[config.mk]
export PLATFORM = ihp-sg13g2
export DESIGN_NAME = pc_sequencer
export DESIGN_NICKNAME = d
export VERILOG_FILES = /design/src/rtl/pc_sequencer.sv
export SDC_FILE = /design/constraint.sdc
export NUM_CORES = 1
export LEC_CHECK = 0
export BUFFER_PORTS_ARGS = -buffer_cell sg13g2_buf_2
export CORE_ASPECT_RATIO = 0.8
export CORE_MARGIN = 22
export CORE_UTILIZATION = 30
export DETAILED_ROUTE_END_ITERATION = 8
export GPL_ROUTABILITY_DRIVEN = 1
export HOLD_SLACK_MARGIN = 0.05
export PLACE_DENSITY = 0.59
export SLEW_MARGIN = 20
export SYNTH_ARGS = -nofsm -noshare
export SYNTH_HDL_FRONTEND = slang
export SYNTH_SLANG_ARGS = --single-unit
[constraint.sdc]
create_clock -name clk -period 1.6 [get_ports clk]
set_input_delay 0.08 -clock clk [delete_from_list [all_inputs] [get_ports clk]]
set_output_delay 0.08 -clock clk [all_outputs]
set_load 0.01 [all_outputs]
[src/rtl/pc_sequencer.sv]
// PC sequencer: issues a PC to the cpu, holds it for HOLD_CYCLES, then steps or branches.
// Optional branch-to-self halt detection is enabled by defining PC_SEQ_LOOP_DET_EN.
module pc_sequencer #(
  parameter logic [15:0] RESET_PC    = 16'h0000,
  parameter int unsigned HOLD_CYCLES = 2,
  parameter logic [15:0] PC_MAX      = 16'hFFFF
) (
  input  logic        clk,
  input  logic        rst_n,
  input  logic        start,
  input  logic        stall,
  input  logic [15:0] cpu_pc_next,
  input  logic        cpu_pc_next_vld,
  output logic [15:0] pc,
  output logic        pc_vld,
  output logic        busy,
  output logic        halted,
  output logic [15:0] issue_count
);

  localparam int unsigned PC_W  = 16;
  localparam int unsigned CNT_W = 8;

  localparam logic [1:0] IDLE  = 2'd0;
  localparam logic [1:0] ISSUE = 2'd1;
  localparam logic [1:0] WAIT  = 2'd2;
  localparam logic [1:0] HALT  = 2'd3;

  localparam logic [CNT_W-1:0] HOLD_LOAD = CNT_W'(HOLD_CYCLES);
  localparam logic [PC_W-1:0]  CNT_SAT   = {PC_W{1'b1}};

  logic [1:0]       state, state_d;
  logic [PC_W-1:0]  pc_d;
  logic [PC_W-1:0]  issue_count_d;
  logic [CNT_W-1:0] wait_cnt, wait_cnt_d;
  logic             pc_vld_d, busy_d, halted_d;

  // Registered state and outputs
  always_ff @(posedge clk) begin
    if (!rst_n) begin
      state       <= IDLE;
      pc          <= RESET_PC;
      pc_vld      <= 1'b0;
      busy        <= 1'b0;
      halted      <= 1'b0;
      issue_count <= '0;
      wait_cnt    <= '0;
    end else begin
      state       <= state_d;
      pc          <= pc_d;
      pc_vld      <= pc_vld_d;
      busy        <= busy_d;
      halted      <= halted_d;
      issue_count <= issue_count_d;
      wait_cnt    <= wait_cnt_d;
    end
  end

  // Next-state and next-output logic; flags are decoded from the next state so they align with pc
  always_comb begin
    state_d       = state;
    pc_d          = pc;
    issue_count_d = issue_count;
    wait_cnt_d    = wait_cnt;

    case (state)
      IDLE: begin
        if (start) begin
          state_d = ISSUE;
          pc_d    = RESET_PC;
        end
      end

      ISSUE: begin
        state_d    = WAIT;
        wait_cnt_d = HOLD_LOAD;
        if (issue_count != CNT_SAT) begin
          issue_count_d = issue_count + PC_W'(1);
        end
      end

      WAIT: begin
        if (!stall) begin
          if (wait_cnt <= CNT_W'(1)) begin
            wait_cnt_d = '0;
            if (cpu_pc_next_vld) begin
`ifdef PC_SEQ_LOOP_DET_EN
              if (cpu_pc_next == pc) begin
                state_d = HALT;
              end else begin
                state_d = ISSUE;
                pc_d    = cpu_pc_next;
              end
`else
              state_d = ISSUE;
              pc_d    = cpu_pc_next;
`endif
            end else if (pc == PC_MAX) begin
              state_d = HALT;
            end else begin
              state_d = ISSUE;
              pc_d    = pc + PC_W'(1);
            end
          end else begin
            wait_cnt_d = wait_cnt - CNT_W'(1);
          end
        end
      end

      HALT: begin
        state_d = HALT;
      end

      default: begin
        state_d = IDLE;
      end
    endcase

    pc_vld_d = (state_d == ISSUE);
    busy_d   = (state_d == ISSUE) || (state_d == WAIT);
    halted_d = (state_d == HALT);
  end

endmodule

; ---- Word level (Yosys, flattened, before mapping)
; Index checks and enable logic that the tools add are counted.
[totals]
register_bits = 45
in_bits = 21
output_inout_bits = 35
wordCells = 45
[op_classes]
add_sub_neg = 3
magnitude_cmp = 1
n_eq_ne = 12
mux = 15
n_reduce_logical = 7
[op_table]
columns = operator, count
row1 = $mux 16, 5
row2 = $add 16x1->16 const B, 2
row3 = $pmux 16 s2, 1
row4 = $eq 16x16->1 const B, 1
row5 = $mux 8, 2
row6 = $ne 16x16->1 const B, 1
row7 = $pmux 8 s2, 1
row8 = $mux 2, 5
row9 = $eq 2x2->1 const B, 4
row10 = $le 8x1->1 const B, 1
row11 = $pmux 2 s4, 1
row12 = $sub 8x1->8 const B, 1
row13 = $ne 2x2->1 const B, 3
row14 = $reduce_and 5->1, 1
row15 = $eq 2x1->1 const B, 2
row16 = $reduce_and 2->1, 2
row17 = $reduce_bool 2->1, 2
row18 = $ne 3x3->1 const B, 1
row19 = $logic_not 2->1, 1
row20 = $logic_or 1x1->1, 1

; ---- Depth between registers and ports, before layout
; Gate-level depths: netlist of the first run.
[depth]
ltp_word = 8
ltp_mapped = 7
mapped_depth_nobuf = 5

; ---- Worst setup path after synthesis of the first run
; OpenSTA, ideal clock, no wires.
[synth_path]
path_kind = reg-to-reg
from = register pc[0]
to = register pc[12]
setup_time_ns = 0.120
t_arrival_ns = 1.175
required_time_ns = 1.480
path_slack_ns = 0.305
stages_incl_launch_ff = 8
path_cell_list = dfrbpq_1 > nand4_1 > buf_2 > nor3_2 > a22oi_1 > buf_4 > nand3b_1 > nand3_1
[synth_between]
elab_chain_cells = 6
[synth_rtl]
columns = element, line_no
row1 = "start, declared", 14  ; output logic [15:0] pc,
row2 = "start signal, assigned", 50  ; pc <= pc_d;
row3 = $add 16x1->16, 102  ; pc_d = pc + PC_W'(1);
row4 = $mux 16, 98  ; end else if (pc == PC_MAX) begin
row5 = $mux 16, 86  ; if (cpu_pc_next_vld) begin
row6 = $mux 16, 84  ; if (wait_cnt <= CNT_W'(1)) begin
row7 = $mux 16, 83  ; if (!stall) begin
row8 = $pmux 16 s2, 66  ; case (state)
; Parallel ways exist; a longest one is shown, timed or not. The select of a mux whose other input is x is not followed.
; A chain may end at the register's enable or synchronous reset.

; ---- Worst setup path in the final report of the first run
[layout_path]
from = register pc[1]
to = register pc[3]
; The elaborated chain is that of the path after synthesis.

==> results of run 1 <==
[power by group]
group	switching, mW	internal [mW]
Combinational	0.116	0.0823
Clock	0.297	0.419
Sequential	0.0149	1.55
[routing by layer]
metal / up-vias / GRT usage [%] / share of wire [%]
Metal1: 1407 / - / -
Metal2: 1169 / 12.5 / 54
Metal3: 50 / 7.90 / 44
Metal4: 0 / 0 / 2.0
Metal5: - / 0 / 0
[cells in the mapped netlist, drive strengths merged]
master	count
nor2	28
a21o	2
nand2b	12
a22oi	7
and4	2
nand2	27
a21oi	18
nand4	7
tiehi	1
xor2	1
inv	19
or4	5
mux2	2
nor4	12
nand3	30
or3	3
or2	2
dfrbpq	45
xnor2	11
o21ai	16
a221oi	5
nor2b	5
nand3b	15
buf	16
nor3	30
and2	7
[kinds of logic after synthesis]
group	count (synthesis)	share of synthesized area, %
xor+xnor	12	3.52
other cells	1	0.147
buf+inv	35	5.72
compound gates	48	10.1
mux	2	0.733
simple gates	185	35.3
flops	45	44.5
[worst max-delay path, stage by stage, from the launching register on]
cell      delay, ns
dfrbpq_1       0.27
nand4_1        0.14
buf_1          0.17
nor3_2         0.15
buf_1          0.13
a21oi_2        0.12
buf_1          0.17
nand3_1        0.08
nand3_1        0.08
[layout make-up]
cell class	instances	area share, %
clock inverter	3	0.270
tie	45	5.40
multi-input combinational	247	40.6
inverter	19	1.71
clock buffer	9	3.51
sequential	45	36.5
timing repair buffer	86	12.0
[worst max path at each step]
stage | cells past startpoint | slack [ns] | end | startpoint
final | 8 | 0.17 | pc[3] | pc[1]
after detailed placement | 7 | 0.13 | pc[12] | pc[0]
after global placement | 7 | 0.17 | pc[12] | pc[0]
after CTS | 7 | 0.12 | pc[12] | pc[0]
after floorplan | 7 | 0.31 | pc[12] | pc[0]
after global routing | 8 | 0.02 | pc[3] | pc[1]
[sequential cells by signal, indices dropped and copies added, names as in the netlist]
register / cells
state: 2
busy: 1
issue_count: 16
pc: 16
pc_vld: 1
halted: 1
wait_cnt: 8
[cells in the final DEF (no fill, tap or decap), drive strengths merged]
cell / instances
nor2b: 5
nand4: 7
nand2: 27
or2: 2
tiehi: 45
dfrbpq: 45
and2: 7
nand3b: 15
and4: 2
nand3: 30
nand2b: 12
a21o: 2
nor4: 12
a22oi: 7
a221oi: 5
a21oi: 18
xnor2: 11
inv: 22
buf: 95
or4: 5
nor3: 30
xor2: 1
o21ai: 16
mux2: 2
or3: 3
nor2: 28
[metrics by stage]
stage / instances / cell area [µm²] / setup slack (ns) / utilization (%) / hold WS, ns
3_3_place_gp: 440 / 5800 / 0.169 / 35.6 / 0.288
5_1_grt: 454 / 6050 / 0.0159 / 37.1 / 0.150
2_1_floorplan: 372 / 5270 / 0.305 / - / 0.195
3_5_place_dp: 440 / 5800 / 0.134 / 35.6 / 0.286
6_report: 454 / 6050 / 0.169 / 37.1 / 0.135
4_1_cts: 452 / 6030 / 0.122 / 37.0 / 0.136
[repair_timing]
action	CTS	global route
setup buffers	0	2
setup endpoints to repair	0	8
resized for setup	0	1
==> results_dict.tcl, run 1 <==
set metrics [dict create \
    skew_ns 0.00411 \
    ctsRootBufferMaster "buf_8" \
    wl_metal3_mm 4.78 \
    die_y_um 159 \
    holdPathEnd "busy" \
    die-area_um2 29800 \
    p_leak_nw 654 \
    clock_path_buffers 2 \
    routed_wl_mm 10.8 \
    drive_above_1_share_pct 16.3 \
    startpoint_type "flop" \
    clock_latency_ns 0.17 \
    ir_worst_vdd_v 0.00482 \
    period_minus_slack_ns 1.43 \
    maxCapViolCount 0 \
    synth_area_um2 4950 \
    reg2reg_slack_ns 0.17 \
    first_pass_iters 4 \
    tritoncts "built" \
    ys_seq_elements 45 \
    io_pins 56 \
    nFillCells 1092 \
    grt_pass1_vias 2778 \
    rsz0062_at_grt "no" \
    tightest_slew_ns 0.417 \
    slew_violations 0 \
    dp_hpwl_mm 8.51 \
    min_path_cells 3 \
    placementRows 30 \
    drtIter0Drc 122 \
    cts_buffers 9 \
    p_total_mw 2.49 \
    outcome "complete, no violations" \
    power.density_nw_per_um2 411 \
    seq_area_um2 2210 \
    grt-ovfl-total 0 \
    synth.avg_cell_area_um2 15.1 \
    fmax_mhz 699 \
    setup_tns_ns 0 \
    critPathRequiredTime_ns 1.65 \
    finalSetupViolCount 0 \
    critPathMaxFanout 7 \
    wl_metal4_um 216 \
    hold_path.class "in2reg" \
    syn_to_final_growth_pct 22.1 \
    cts.clk_slew.worst_paths_ns 0.03 \
    synthTopCellsByArea "dfrbpq_1 (45%), nand3_1 (5.5%), nor3_1 (5.1%)" \
    yosysSeqAreaShare_pct 44.5 \
    taps 0 \
    synth_top_area_cell "dfrbpq_1" \
    dieWidth_um 188 \
    finalCritPeriodShare_pct 89.4 \
    end_kind "flop" \
    reg2reg_depth 8 \
    worstSetupPathType "reg2reg" \
    drtAntennaViolNets 0 \
    drc_errors 0 \
    relSlewSlack_pct 83.4 \
    initial_core_util_pct 30.4 \
    ctsHoldBuffers 0 \
    final_nets 474 \
    grt_pass1_wl_mm 17.4 \
    h-tree-depth 3 \
    port_buffers 55 \
    r2r-end "pc[3]" \
    routedWlPerCell_um 23.8 \
    syn_inst 328 \
    multi_input_comb_area_um2 2450 \
    yosysWarnings 1 \
    synth_top_area_share_pct 44.5 \
    grt_start_max_net_pins 9 \
    hold_viol 0 \
    vias 2626 \
    worstHoldStart "start" \
    antenna_found_initial 0 \
    reg2reg_from "pc[1]" \
    cts.sinks 45 \
    coreArea_um2 16300 \
    ys_types 34 \
    num_antenna_cells 0 \
    wl_metal2_mm 5.78 \
    via_per_inst 5.78 \
    gr-usage-all-layers_pct 4.97 \
    cp.arrival_ns 1.48 \
    drv_fanout 0 \
    gp_congestion 0.506 \
]
No activity file was read; power rests on OpenSTA's default activity.
==> inputs of run 2 (changes only) <==
--- a/config.mk
+++ b/config.mk
@@ -12,7 +12,7 @@
 export DETAILED_ROUTE_END_ITERATION = 8
 export GPL_ROUTABILITY_DRIVEN = 1
 export HOLD_SLACK_MARGIN = 0.05
-export PLACE_DENSITY = 0.59
+export PLACE_DENSITY = 0.47
 export SLEW_MARGIN = 20
 export SYNTH_ARGS = -nofsm -noshare
 export SYNTH_HDL_FRONTEND = slang
==> run 2 against run 1 <==
Critical path depth is 1 lower. Flip-flop and latch count stayed put. Wire length grew 0.80%.
==> results_dict.tcl, run 2 (synthesis gave the netlist of run 1 again) <==
set metrics [dict create \
    outcome "complete, no violations" \
    taps 0 \
    dieWidth_um 188 \
    grt_pass1_wl_mm 17.0 \
    path_common_cell "or4_1" \
    cts.sinks 45 \
    routedWlPerCell_um 23.8 \
    cpMaxStageDelayCell "or4_1" \
    num_antenna_cells 0 \
    startpoint_type "flop" \
    cts.clk_slew.worst_paths_ns 0.03 \
    grt_start_max_net_pins 9 \
    hold_viol 0 \
    dp_hpwl_mm 8.69 \
    cts_buffers 9 \
    setup_tns_ns 0 \
    cts_setup_buffers 0 \
    syn_to_final_growth_pct 22.5 \
    final_nets 476 \
    setup_ws_ns 0.215 \
    finalCritPeriodShare_pct 86.6 \
    wl_metal2_mm 5.47 \
    ir_worst_vdd_v 0.0127 \
    final_area_um2 6070 \
    vias 2631 \
    antenna_found_initial 0 \
    routed_wl_mm 10.9 \
    p_leak_nw 650 \
    drtAntennaViolNets 0 \
    drc_errors 0 \
    end_kind "flop" \
    grt_pass1_vias 2726 \
    reg2reg_depth 7 \
    tritoncts "built" \
    via_per_inst 5.77 \
    critical-path-max-stage-delay_ns 0.27 \
    power.density_nw_per_um2 411 \
    min_path_cells 3 \
    worstSetupPathType "reg2reg" \
    wl_metal3_mm 5.26 \
    placementRows 30 \
    clock_path_buffers 2 \
    cts_resized 0 \
    path_cells "or4_1 -> or4_1 -> a22oi_1 -> buf_4 -> buf_1 -> nand3b_1 -> nand3_1" \
    slew_violations 0 \
    critPathMaxFanout 8 \
    fmax_mhz 722 \
    final_common_cell "buf_2" \
    finalSetupViolCount 0 \
    cp.arrival_ns 1.44 \
    drtIter0Drc 120 \
    die_y_um 159 \
    relSlewSlack_pct 83.8 \
    tightest_slew_ns 0.407 \
    hold_path.class "in2reg" \
    seq_area_um2 2200 \
    die-area_um2 29800 \
    cp.depth 7 \
    final_cell_mix "buf_2 (56), dfrbpq_1 (45), tiehi (45)" \
    io_pins 56 \
    skew_ns 0.00434 \
    period_minus_slack_ns 1.39 \
    post-place-ws_ns 0.211 \
    path_delay_family "simple AND/OR/NAND/NOR gates" \
    grt-ovfl-total 0 \
    worst-path-buf-inv 2 \
    place_area_um2 5840 \
    coreArea_um2 16300 \
    first_pass_iters 4 \
    drv_fanout 0 \
    p_total_mw 2.49 \
    ctsRootBufferMaster "buf_8" \
    wl_metal4_um 141 \
    critPathRequiredTime_ns 1.66 \
    nFillCells 1099 \
    gr-usage-all-layers_pct 4.98 \
    largestRegisters "issue_count: 16 flops, pc: 16 flops, wait_cnt: 8 flops" \
    maxCapViolCount 0 \
    port_buffers 55 \
    drive_above_1_share_pct 16.2 \
    h-tree-depth 3 \
    clock_latency_ns 0.18 \
    multi_input_comb_area_um2 2450 \
    initial_core_util_pct 30.4 \
    gp_congestion 0.512 \
    ctsHoldBuffers 0 \
    rsz0062_at_grt "no" \
]
==> run 2: layer usage <==
layer	GRT usage (%)	up-vias	part of all wire [%]
Metal1	-	1409	-
Metal2	11.5	1191	50
Metal3	8.69	31	48
Metal4	0.0149	0	1.3
Metal5	0	-	0
==> run 2: final cells by class <==
class | count | area share, %
flip-flops and latches | 45 | 36.3
inverters | 19 | 1.71
clock buffers | 9 | 3.50
repair buffers | 88 | 12.3
clock inverters | 3 | 0.269
tie cells | 45 | 5.38
multi-input cells | 247 | 40.5
==> run 2: final timing paths <==
check,from,end,slack [ns]
setup reg to reg,wait_cnt[2],pc[7],0.21
hold / removal,start,busy,0.14
hold reg to reg,wait_cnt[7],wait_cnt[7],0.30
setup / recovery,wait_cnt[2],pc[7],0.21
==> run 2: worst min-delay path: cells and delay by family <==
family          cells  cell delay, ns
buf+inv             2            0.10
compound gates      1            0.08
==> run 2: power breakdown <==
group / switching, mW / internal [mW]
combinational: 0.113 / 0.0833
sequential: 0.0162 / 1.55
clock: 0.308 / 0.419
==> run 2: per-stage QoR <==
step,utilization (%),std cells,hold WS (ns)
floorplan,-,372,0.195
global placement,35.9,444,0.294
detailed placement,35.9,444,0.291
CTS,37.3,456,0.123
global route,37.3,456,0.128
finish,37.3,456,0.138
==> inputs of run 3 (changes only) <==
--- a/config.mk
+++ b/config.mk
@@ -13,6 +13,7 @@
 export GPL_ROUTABILITY_DRIVEN = 1
 export HOLD_SLACK_MARGIN = 0.05
 export PLACE_DENSITY = 0.47
+export RECOVER_POWER = 50
 export SLEW_MARGIN = 20
 export SYNTH_ARGS = -nofsm -noshare
 export SYNTH_HDL_FRONTEND = slang
==> run 3 against run 2 <==
Setup slack better by 0.0096 ns. Sequential share of layout area rose by 0.45 points. First-iteration DRC count shrank 13%. Combinational power down 2%. Critical path type unchanged. Largest power group unchanged. Sequential power about the same. Global-route usage stayed put.
==> results_dict.tcl, run 3 (synthesis gave the netlist of run 1 again) <==
set metrics [dict create \
    routed_wl_mm 10.9 \
    holdPathEnd "busy" \
    fmax_mhz 727 \
    gr-usage-all-layers_pct 4.98 \
    post-place-ws_ns 0.211 \
    num_antenna_cells 0 \
    grt_start_max_net_pins 9 \
    ctsHoldBuffers 0 \
    worstHoldStart "start" \
    cts_setup_buffers 0 \
    critPathMaxFanout 7 \
    grt_pass1_wl_mm 17.0 \
    worstSetupPathType "reg2reg" \
    gp_congestion 0.512 \
    maxCapViolCount 0 \
    hold_viol 0 \
    tightest_slew_ns 0.403 \
    cts.sinks 45 \
    reg2reg_slack_ns 0.22 \
    cp.arrival_ns 1.42 \
    drc_errors 0 \
    h-tree-depth 3 \
    min_path_cells 3 \
    utilization_pct 36.8 \
    cts_resized 0 \
    finalCritPeriodShare_pct 86.0 \
    setup_ws_ns 0.224 \
    final_cell_mix "buf_1 (66), dfrbpq_1 (45), tiehi (45)" \
    end_kind "flop" \
    clock_path_buffers 2 \
    routedWlPerCell_um 23.8 \
    top_layer "Metal4" \
    skew_ns 0.00411 \
    drv_fanout 0 \
    finalSetupViolCount 0 \
    cts.clk_slew.worst_paths_ns 0.03 \
    drtAntennaViolNets 0 \
    rsz0062_at_grt "no" \
    power.density_nw_per_um2 416 \
    cts_buffers 9 \
    hold_path.class "in2reg" \
    port_buffers 55 \
    tritoncts "built" \
    reg2reg_from "pc[1]" \
    initial_core_util_pct 30.4 \
    reg2reg_depth 6 \
    largestRegisters "issue_count: 16 flops, pc: 16 flops, wait_cnt: 8 flops" \
    die-area_um2 29800 \
    period_minus_slack_ns 1.38 \
    syn_to_final_growth_pct 21.0 \
    relSlewSlack_pct 83.9 \
    r2r-end "busy" \
    dp.cells 444 \
    p_leak_nw 649 \
    ir_worst_vdd_v 0.0129 \
    antenna_found_initial 0 \
    drtIter0Drc 105 \
    via_per_inst 5.73 \
    first_pass_iters 4 \
    critPathRequiredTime_ns 1.64 \
    wl_metal4_um 122 \
    wl_metal3_mm 5.26 \
    clock_latency_ns 0.18 \
    drive_above_1_share_pct 8.33 \
    ctsRootBufferMaster "buf_8" \
    coreArea_um2 16300 \
    grt_pass1_vias 2726 \
    final_nets 476 \
    dieWidth_um 188 \
    crit_start "pc[1]" \
    io_pins 56 \
    placementRows 30 \
    grt-ovfl-total 0 \
    die_y_um 159 \
    setup_tns_ns 0 \
    layoutNonFillerInstCount 456 \
    vias 2611 \
    final_common_cell "buf_1" \
    wl_metal2_mm 5.48 \
    startpoint_type "flop" \
    dp_hpwl_mm 8.69 \
    slew_violations 0 \
    taps 0 \
    outcome "complete, no violations" \
]
## run 3: cell types whose count changed in the layout (fill, tap and decap cells not counted)
cell / previous run / this run
buf_1: 31 / 66
buf_2: 56 / 21
nor4_1: 11 / 12
nor4_2: 1 / 0
## run 3: how the worst max path moves through the flow
| stage | to | slack, ns | cells after the start |
|---|---|---|---|
| floorplan | pc[12] | 0.31 | 7 |
| global placement | pc[8] | 0.23 | 7 |
| detailed placement | pc[7] | 0.21 | 7 |
| CTS | pc[15] | 0.20 | 7 |
| global route | pc[5] | 0.11 | 8 |
| finish | busy | 0.22 | 6 |
## run 3: area by class of cell
type / count / area (µm²)
tie: 45 / 327
fill: 1114 / 10300
timing repair buffer: 88 / 684
sequential: 45 / 2200
inverter: 19 / 103
clock buffer: 9 / 212
multi-input combinational: 247 / 2440
clock inverter: 3 / 16.3
## run 3: stage by stage
step           cell area (µm²)  hold WS, ns  power [mW]
2_1_floorplan             5270        0.195        1.72
3_3_place_gp              5840        0.294        1.78
3_5_place_dp              5840        0.291        1.78
4_1_cts                   6070        0.123        2.52
5_1_grt                   5990        0.128        2.58
6_report                  5990        0.138        2.49
## run 3: power by group
group,switching (mW),internal [mW],total [mW]
logic,0.113,0.0794,0.192
registers,0.0158,1.55,1.57
clock network,0.310,0.419,0.730
total,0.438,2.05,2.49
## run 3: layer usage
metal   vias to the layer above  track usage [%]
Metal2                     1174             11.5
Metal5                        -                0
Metal4                        0           0.0149
Metal3                       29             8.69
Metal1                     1408                -
## run 3: critical path, cell delays in order, from the launching register on
cell,delay (ns)
dfrbpq_1,0.24
nand4_1,0.13
buf_1,0.15
nor4_1,0.38
nand2_1,0.12
o21ai_1,0.11
a221oi_1,0.10
